<file path="config.mk">
export PLATFORM = ihp-sg13g2
export DESIGN_NAME = irq_ctrl
export DESIGN_NICKNAME = d
export VERILOG_FILES = /design/src/rtl/irq_ctrl.sv
export SDC_FILE = /design/constraint.sdc
export NUM_CORES = 1
export LEC_CHECK = 0
export ABC_AREA = 1
export BUFFER_PORTS_ARGS = -buffer_cell sg13g2_buf_2
export CAP_MARGIN = 20
export CORE_MARGIN = 20
export CORE_UTILIZATION = 39
export CTS_CLUSTER_DIAMETER = 150
export DETAILED_ROUTE_END_ITERATION = 16
export GPL_ROUTABILITY_DRIVEN = 0
export GPL_TIMING_DRIVEN = 1
export HOLD_SLACK_MARGIN = 0.1
export PLACE_DENSITY = 0.66
export REMOVE_ABC_BUFFERS = 1
export SETUP_SLACK_MARGIN = 0.1
export SLEW_MARGIN = 0
export SYNTH_ARGS = -nofsm -noshare
export SYNTH_HDL_FRONTEND = slang
export SYNTH_SLANG_ARGS = --single-unit
</file>
<file path="constraint.sdc">
create_clock -name clk -period 2.2 [get_ports clk]
set_clock_uncertainty 0.1 [all_clocks]
set_input_delay 0.33 -clock clk [delete_from_list [all_inputs] [get_ports clk]]
set_output_delay 0.33 -clock clk [all_outputs]
set_load 0.01 [all_outputs]
</file>
<file path="src/rtl/irq_ctrl.sv">
// irq_ctrl: fixed-priority interrupt aggregator with claim/complete
// handshake feeding the single external_int line of the cpu core.
module irq_ctrl #(
  parameter int N_SRC = 8
) (
  input  logic             clk,
  input  logic             rst,
  input  logic [N_SRC-1:0] src_irq,
  input  logic [2:0]       bus_addr,
  input  logic             bus_ren,
  input  logic             bus_wen,
  input  logic [31:0]      bus_wdata,
  output logic [31:0]      bus_rdata,
  output logic             external_int
);

  localparam logic [2:0] A_PEND  = 3'd0;
  localparam logic [2:0] A_EN    = 3'd1;
  localparam logic [2:0] A_EDGE  = 3'd2;
  localparam logic [2:0] A_CLAIM = 3'd3;
  localparam logic [2:0] A_INSV  = 3'd4;

  logic [N_SRC-1:0] s1, s2, s3;
  logic [N_SRC-1:0] pend_q;
  logic [N_SRC-1:0] enable;
  logic [N_SRC-1:0] edge_mode;
  logic [N_SRC-1:0] inservice;

  logic [N_SRC-1:0] rise;
  logic [N_SRC-1:0] pend;
  logic [N_SRC-1:0] act;
  logic [N_SRC-1:0] cand_oh;
  logic [N_SRC-1:0] cmp_oh;
  logic [N_SRC-1:0] claim_oh;
  logic [N_SRC-1:0] done_oh;
  logic [N_SRC-1:0] w1c;
  logic [31:0]      cand_id;
  logic [31:0]      rd_mux;
  logic             rd_en;
  logic             claim;

  function automatic logic [31:0] zx(input logic [N_SRC-1:0] v);
    zx = '0;
    zx[N_SRC-1:0] = v;
  endfunction

  assign rise = s2 & ~s3;
  // level sources mirror the synchronizer directly
  assign pend = (edge_mode & pend_q) | (~edge_mode & s2);
  assign act  = pend & enable & ~inservice;

  // a simultaneous write wins and suppresses the read entirely
  assign rd_en = bus_ren & ~bus_wen;
  assign claim = rd_en && (bus_addr == A_CLAIM);

  always_comb begin
    cand_oh = '0;
    cand_id = '0;
    for (int i = N_SRC - 1; i >= 0; i--) begin
      if (act[i]) begin
        cand_oh    = '0;
        cand_oh[i] = 1'b1;
        cand_id    = 32'(i + 1);
      end
    end
  end

  always_comb begin
    cmp_oh = '0;
    for (int i = 0; i < N_SRC; i++) begin
      cmp_oh[i] = (bus_wdata == 32'(i + 1));
    end
  end

  assign claim_oh = claim ? cand_oh : '0;
  assign done_oh  = (bus_wen && bus_addr == A_CLAIM) ? cmp_oh : '0;
  assign w1c      = (bus_wen && bus_addr == A_PEND)
                  ? (bus_wdata[N_SRC-1:0] & edge_mode) : '0;

  always_comb begin
    rd_mux = '0;
    case (bus_addr)
      A_PEND:  rd_mux = zx(pend);
      A_EN:    rd_mux = zx(enable);
      A_EDGE:  rd_mux = zx(edge_mode);
      A_CLAIM: rd_mux = cand_id;
      A_INSV:  rd_mux = zx(inservice);
      default: rd_mux = '0;
    endcase
  end

  always_ff @(posedge clk) begin
    if (rst) begin
      s1           <= '0;
      s2           <= '0;
      s3           <= '0;
      pend_q       <= '0;
      enable       <= '0;
      edge_mode    <= '0;
      inservice    <= '0;
      bus_rdata    <= '0;
      external_int <= 1'b0;
    end else begin
      s1 <= src_irq;
      s2 <= s1;
      s3 <= s2;
      // rise is OR-ed last so a same-cycle set beats claim/W1C
      pend_q <= ((pend_q & ~(w1c | claim_oh)) | rise) & edge_mode;
      inservice <= (inservice | claim_oh) & ~done_oh;
      if (bus_wen && bus_addr == A_EN)
        enable <= bus_wdata[N_SRC-1:0];
      if (bus_wen && bus_addr == A_EDGE)
        edge_mode <= bus_wdata[N_SRC-1:0];
      if (rd_en)
        bus_rdata <= rd_mux;
      external_int <= |act;
    end
  end

endmodule

</file>
# Word level (Yosys, flattened, before mapping)
# Index checks and enable logic that the tools add are counted.
# classes
n_addsub	0
multipliers	0
div	0
n_lt_le_gt_ge	0
eq_ne	12
shifts	0
mux	20
n_bitwise	20
reduce_logical	7
# ops
operator	count
32-bit 2-to-1 mux	7
32-bit one-hot mux with 5 select lines	1
32-bit by 3-bit equality test with 1-bit output (second input constant)	4
8-bit 2-to-1 mux	11
8-bit bitwise AND	9
32-bit by 2-bit equality test with 1-bit output (second input constant)	2
8-bit inverter	5
32-bit by 1-bit equality test with 1-bit output (second input constant)	1
32-bit by 4-bit equality test with 1-bit output (second input constant)	1
8-bit OR	4
8-bit OR reduction	1
3-bit by 2-bit equality test with 1-bit output (second input constant)	2
1-bit logical AND	5
4-bit 2-to-1 mux	1
3-bit by 1-bit equality test with 1-bit output (second input constant)	1
3-bit equality test (second input constant)	1
3-bit zero test	1
1-bit bitwise AND	1
1-bit inverter	1
# word_totals
regBits	89
latch_bits	0
ramBits	0
mem_bits_ro	0
in_bits	47
out_inout_bits	33
mem_count	0

# Longest topological paths before layout
# Gate-level depths: netlist (run 1).
# depth
word_depth	19
mapped_depth	11
ltp_nobuf	11

# Least setup slack after synthesis (run 1)
# OpenSTA, ideal clock, no wires.
# synth_path
kind	input to register
from	in bus_wdata[22]
to	reg inservice[0]
setup_ns	0.120
t_arrival_ns	0.937
t_required_ns	1.980
slack_ns	1.043
cell_stages	8
n_path_buf	0
cell_sequence	nor2_1 -> nand2_1 -> nor2_1 -> nand3_1 -> inv_2 -> nand3_1 -> nor3_1 -> nor2_1
# synth_between
elab_chain_cells	4
# synth_lines
item	line	text
start: declaration	12	input logic [31:0] bus_wdata,
32-bit by 1-bit equality test with 1-bit output	71	cmp_oh[i] = (bus_wdata == 32'(i + 1));
8-bit 2-to-1 mux	76	assign done_oh = (bus_wen && bus_addr == A_CLAIM) ? cmp_oh : '0;
8-bit inverter	109	inservice <= (inservice | claim_oh) & ~done_oh;
8-bit bitwise AND	109	
end signal: assignment	109	
end: declaration	27	logic [N_SRC-1:0] inservice;
# Every way passes these cells.
# A chain may end at the register's enable or synchronous reset.

# Worst setup path in the final report (run 1)
# layout_path
from	reg edge_mode[1]
to	reg inservice[3]
# layout_between
elab_chain_cells	10
word_cells_on_any_way	11
classes_between	mux (3); bitwise (8)
# layout_lines
item	line	text
start: declaration	26	logic [N_SRC-1:0] edge_mode;
start signal: assignment	113	edge_mode <= bus_wdata[N_SRC-1:0];
8-bit inverter	49	assign pend = (edge_mode & pend_q) | (~edge_mode & s2);
8-bit bitwise AND	49	
8-bit OR (*)	49	
8-bit bitwise AND (*) (2 in series)	50	assign act = pend & enable & ~inservice;
8-bit 2-to-1 mux (*) (2 in series)	60	if (act[i]) begin
8-bit 2-to-1 mux (*)	75	assign claim_oh = claim ? cand_oh : '0;
8-bit OR (*)	109	
8-bit bitwise AND (*)	109	
# Mark *: on every way between the ends. The rest lies on a longest branch, timed or not.

==> results of run 1 <==
-- synthesized netlist by cell type, types with 4 or more instances --
| library cell | n |
|---|---|
| nand2_1 | 72 |
| dfrbpq_1 | 65 |
| o21ai_1 | 27 |
| a21oi_1 | 52 |
| nand2_2 | 7 |
| nor2_1 | 48 |
| nor2b_1 | 31 |
| nand3_1 | 11 |
| nor3_1 | 7 |
| buf_1 | 30 |
| inv_1 | 43 |
| inv_2 | 4 |
| a22oi_1 | 6 |
| nor2_2 | 6 |
| nand2b_1 | 12 |
| nor4_1 | 4 |
-- sequential cells by signal (all words and copies together) (netlist names) --
signal / count
bus_rdata: 8
edge_mode: 8
enable: 8
inservice: 8
pend_q: 8
s1: 8
s2: 8
s3: 8
external_int: 1
-- power groups by stage --
stage	Combinational [mW]	Sequential [mW]	Clock (mW)
2_1_floorplan	0.0793	1.66	0
3_3_place_gp	0.147	1.66	0
3_5_place_dp	0.149	1.66	0
4_1_cts	0.163	1.65	0.951
5_1_grt	0.186	1.65	1.00
6_report	0.166	1.65	0.928
-- through the flow --
step	total power, mW	utilization [%]	instances
floorplan	1.74	-	498
global placement	1.81	47.4	566
detailed placement	1.81	47.4	566
CTS	2.76	51.7	610
global route	2.84	51.7	610
finish	2.74	51.7	610
-- how the worst max path moves through the flow --
stage	depth (start not counted)	from	endpoint
3_3_place_gp	9	bus_addr[2]	pend_q[6]
6_report	10	edge_mode[1]	inservice[3]
3_5_place_dp	6	rst	bus_rdata[5]
5_1_grt	10	edge_mode[1]	inservice[3]
4_1_cts	8	edge_mode[1]	inservice[6]
2_1_floorplan	5	rst	pend_q[3]
-- cell families (layout without fill, tap and decap cells) --
kind of cell | after synthesis | count (layout) | share of synthesized area, %
buf+inv | 82 | 161 | 8.61
simple gates | 210 | 210 | 28.0
flops | 65 | 65 | 50.7
compound gates | 85 | 85 | 12.4
other cells | 2 | 89 | 0.231
-- critical path: cells and delay by family (launching register included) --
family	cells	cell delay (ns)
buffers and inverters	1	0.05
DFF	1	0.24
and+or+nand+nor	9	0.77
-- layout make-up --
type | instances | area (sq um) | share of cell area, %
clock buffer | 17 | 392 | 4.94
inverter | 49 | 285 | 3.59
tie | 89 | 646 | 8.15
sequential | 65 | 3180 | 40.2
clock inverter | 15 | 81.6 | 1.03
timing repair buffer | 80 | 797 | 10.0
multi-input combinational | 295 | 2540 | 32.1
-- metal layers --
metal	track usage [%]	up-vias	routed length (um)
Metal5	0	-	20
Metal4	0.128	2	321
Metal3	10.2	54	5660
Metal2	16.4	1293	7160
Metal1	-	1683	-
==> impl_metrics.ini, run 1 <==
[yosys]
ys.flop_type = dfrbpq_1
synthesis.area_sq_mm = 0.00628
synth_top_area_share_pct = 50.7
seq_area_frac_synth_pct = 50.7
synth.area.top_cells = dfrbpq_1 51%, nand2_1 8.3%, a21oi_1 7.5%, nor2_1 5.5%, nor2b_1 4.5%
syn_inst = 444
synth_area_leader_cell = dfrbpq_1
yosys_warnings = 1
ys_types = 26
avgSynthCellArea_sq_um = 14.2
synth_seq_cells = 65

[final_layout]
antenna_cells = 0
num-nets-final = 644
area_growth_pct = 26.2
mostFrequentLayoutCells = 72 x nand2_1, 65 x dfrbpq_1, 65 x tiehi
finish.instance_area_sq_mm = 0.00793
final_common_cell = nand2_1
layout-drive-gt1-share_pct = 15.6
fill_cells = 910

[placed_design]
io_buffers = 55
dpl_cell_area_sq_mm = 0.00726
hpwl_um = 10400
dp_slack_ns = 0.731

[worst_setup_path]
crit_path_max_fanout = 5
path_cells = inv_4, nand2_2, nand2_1, nand2_1, nand2_2, nor2_1, nand3b_1, nand2b_1, nand2_1, nor2_1
crit_top_cell = nand2_1
cp_slowest_cell = dfrbpq_1
critical_path_class = reg2reg
reg2reg_from = edge_mode[1]
rr_worst_depth = 10
rr_endpoint = inservice[3]
r2r_setup_slack_ns = 0.92
cp-end-kind = flop
worst_path_largest_cell_delay_ns = 0.24
crit_arrival_ns = 1.39
required_ns = 2.32
start_kind = flop

[routing]
drc = 0
routedWlPerCell_um = 21.6
vias = 3032
first_iter_violations = 134
post_drt_via_cell_ratio = 4.97
drt_wl_total_um = 13200
first_pass_iters = 4
antenna_left = 0

[hold_path]
hold-path-endpoint = enable[5]
min-delay-start = bus_wdata[5]
min_path_cells = 3
hp-class = in2reg

[power]
intPower_mw = 2.27
switching_share_pct = 17.1
power.switching_mw = 0.468
seqPwrFrac_pct = 60.1
ir_drop_v = 0.0138
pwr-share-comb_pct = 6.1
power_density_mw_per_mm2 = 346
p_leak_nw = 493
clockPowerShare_pct = 33.8

[sta]
tightest_slew_ns = 0.312
rsz0062_at_grt = false
fmax_mhz = 783
fin_tns_setup_ns = 0
period_needed_ns = 1.28
timing_hold_violations_final = 0
finalWorstSetupSlack_ns = 0.924
drv_fanout = 1
final-max-slew-violation-count = 0
fin_crit_sh_pct = 58.0
max_slew_margin_pct = 87.6
whs_ns = 0.132
finalSetupViolCount = 0

[cts]
post-cts-setup-buffers = 0
clk_pin_slew_ns = 0.03
hold_buffers = 12
ctsResizeCount = 0
cts_buffers = 17
clockBufferDepth = 2
cts_max_level = 4
clockRootBuffer = buf_4
cts_num_sinks = 65
clkLatencyLatePin_ns = 0.34
cts_tree = done

[global_route]
grt_max_degree = 17
grt_pass1_vias = 3144
antenna_found_initial = 0
grt-ovfl-total = 0
grt_use_total_pct = 6.47
grt_pass1_wl_um = 20500

[floorplan]
coreArea_sq_mm = 0.0153
nWellTaps = 0
initial_utilization_pct = 41.0
ios = 80
die_width_um = 167
rows = 32
die_h_um = 167
die_area_sq_mm = 0.0279

[status]
status = finished with violations
violations = max-fanout violations

[run]
cap_viol_max_count = 0
Note: power is estimated with default switching activity, not from simulation.
==> inputs of run 2 (changes only) <==
PLACE_DENSITY = 0.68   (was 0.66)
clock period = 1.15 ns   (was 2.2 ns; I/O delays follow)
==> run 2 against run 1 <==
Compared with the run above:
- the flow still finishes with violations (max-fanout violations)
- worst setup slack worse by 0.91 ns
- core utilization is 6.8 points higher
- die area stayed put
- hold slack worse by 0.090 ns
- sequential share of layout area is 4.5 points lower
- via count is 12% higher
- sequential cell count stayed put
- global-route usage is 0.46 points higher
- maximum frequency is 13% higher
- sequential power is 92% higher
- final cell count is 13% higher
- first-iteration DRC count is 20% higher
- largest power group unchanged
==> impl_metrics.ini, run 2 (same netlist as run 1, synthesis figures left out) <==
[status]
status = finished with violations
violations = max-fanout violations

[floorplan]
die_h_um = 167
die_area_sq_mm = 0.0279
ios = 80
die_width_um = 167
initial_utilization_pct = 41.0
nWellTaps = 0
coreArea_sq_mm = 0.0153
rows = 32

[worst_setup_path]
required_ns = 1.27
r2r_setup_slack_ns = 0.02
rr_worst_depth = 10
cp-end-kind = flop
critical_path_class = reg2reg
crit_path_max_fanout = 6
endpoint = pend_q[6]
crit_arrival_ns = 1.25
reg2reg_from = edge_mode[0]
start_kind = flop
rr_endpoint = pend_q[6]
crit_start = edge_mode[0]

[cts]
hold_buffers = 23
clockRootBuffer = buf_4
cts_max_level = 4
cts_buffers = 17
cts_num_sinks = 65
clockBufferDepth = 2
cts_tree = done
clkLatencyLatePin_ns = 0.34
clk_pin_slew_ns = 0.03

[global_route]
grt_pass1_vias = 3534
grt_max_degree = 17
grt-ovfl-total = 0
grt_use_total_pct = 6.93
grt_pass1_wl_um = 22200
antenna_found_initial = 0

[final_layout]
layout-drive-gt1-share_pct = 25.9
num-nets-final = 724
multi_input_area_sq_mm = 0.00277
area_growth_pct = 42.9
antenna_cells = 0
fill_cells = 869
finish.instance_area_sq_mm = 0.00898
seqCellArea_sq_mm = 0.00320
mostFrequentLayoutCells = 65 x tiehi, 65 x buf_2, 63 x buf_1

[routing]
first_iter_violations = 161
post_drt_via_cell_ratio = 4.92
vias = 3395
first_pass_iters = 4
routedWlPerCell_um = 20.7
drt_wl_total_um = 14300
antenna_left = 0
drc = 0

[sta]
tightest_slew_ns = 0.241
final-max-slew-violation-count = 0
period_needed_ns = 1.13
rsz0062_at_grt = true
fmax_mhz = 882
finalSetupViolCount = 0
max_slew_margin_pct = 90.4
timing_hold_violations_final = 0
fin_crit_sh_pct = 98.6
drv_fanout = 1

[hold_path]
min_path_cells = 4
min-delay-start = bus_addr[0]
hp-class = in2reg

[run]
cap_viol_max_count = 0

[placed_design]
io_buffers = 55
hpwl_um = 10800
dpl_cell_area_sq_mm = 0.00766

[power]
power_mw = 5.33
ir_drop_v = 0.0125
p_leak_nw = 442
power_density_mw_per_mm2 = 593
run 2: how the worst min path moves through the flow:
stage | to | slack (ns)
global placement | s2[4] | 0.15
floorplan | bus_rdata[3] | 0.13
global route | edge_mode[7] | 0.03
CTS | edge_mode[7] | 0.04
detailed placement | s2[0] | 0.15
finish | edge_mode[7] | 0.04
run 2: repair_timing:
action                                  4_1_cts  5_1_grt
pin swaps                                    11       18
endpoints found under the hold margin        36        1
gates resized for setup                      31       38
setup buffers                                15       12
endpoints found under the setup margin       19       32
run 2: critical path: stages (launching register included):
cell and delay, ns:
dfrbpq_2 0.21, inv_4 0.03, nand2_2 0.03, nand2_2 0.06, nand2_2 0.06, nand3_1 0.12
nor2_2 0.13, buf_2 0.13, nand2b_2 0.07, nand2_2 0.04, a21oi_2 0.05
run 2: layout make-up:
cell class | count | area share, %
clock buffer | 17 | 4.37
timing repair buffer | 160 | 17.6
tie | 89 | 7.20
sequential | 65 | 35.7
inverter | 49 | 3.42
multi-input combinational | 295 | 30.8
clock inverter | 15 | 0.910
run 2: per-stage QoR:
step	setup slack [ns]	instances	hold WS [ns]	TNS, ns	util, %
floorplan	0.120	498	0.125	0	-
global placement	-0.148	608	0.148	-0.781	50.0
detailed placement	-0.158	608	0.148	-0.986	50.0
CTS	0.0468	678	0.0361	0	56.9
global route	-0.0389	690	0.0294	-0.115	58.6
finish	0.0159	690	0.0425	0	58.6
run 2: power by group:
group | internal [mW] | switching, mW | total, mW
clock network | 1.09 | 0.683 | 1.77
registers | 3.14 | 0.0231 | 3.16
logic | 0.186 | 0.211 | 0.397
run 2: routing by layer:
metal	vias to the layer above	track usage (%)	wire, um
Metal1	1847	-	-
Metal2	1468	17.7	7970
Metal3	77	10.8	5850
Metal4	3	0	401
Metal5	-	0	34
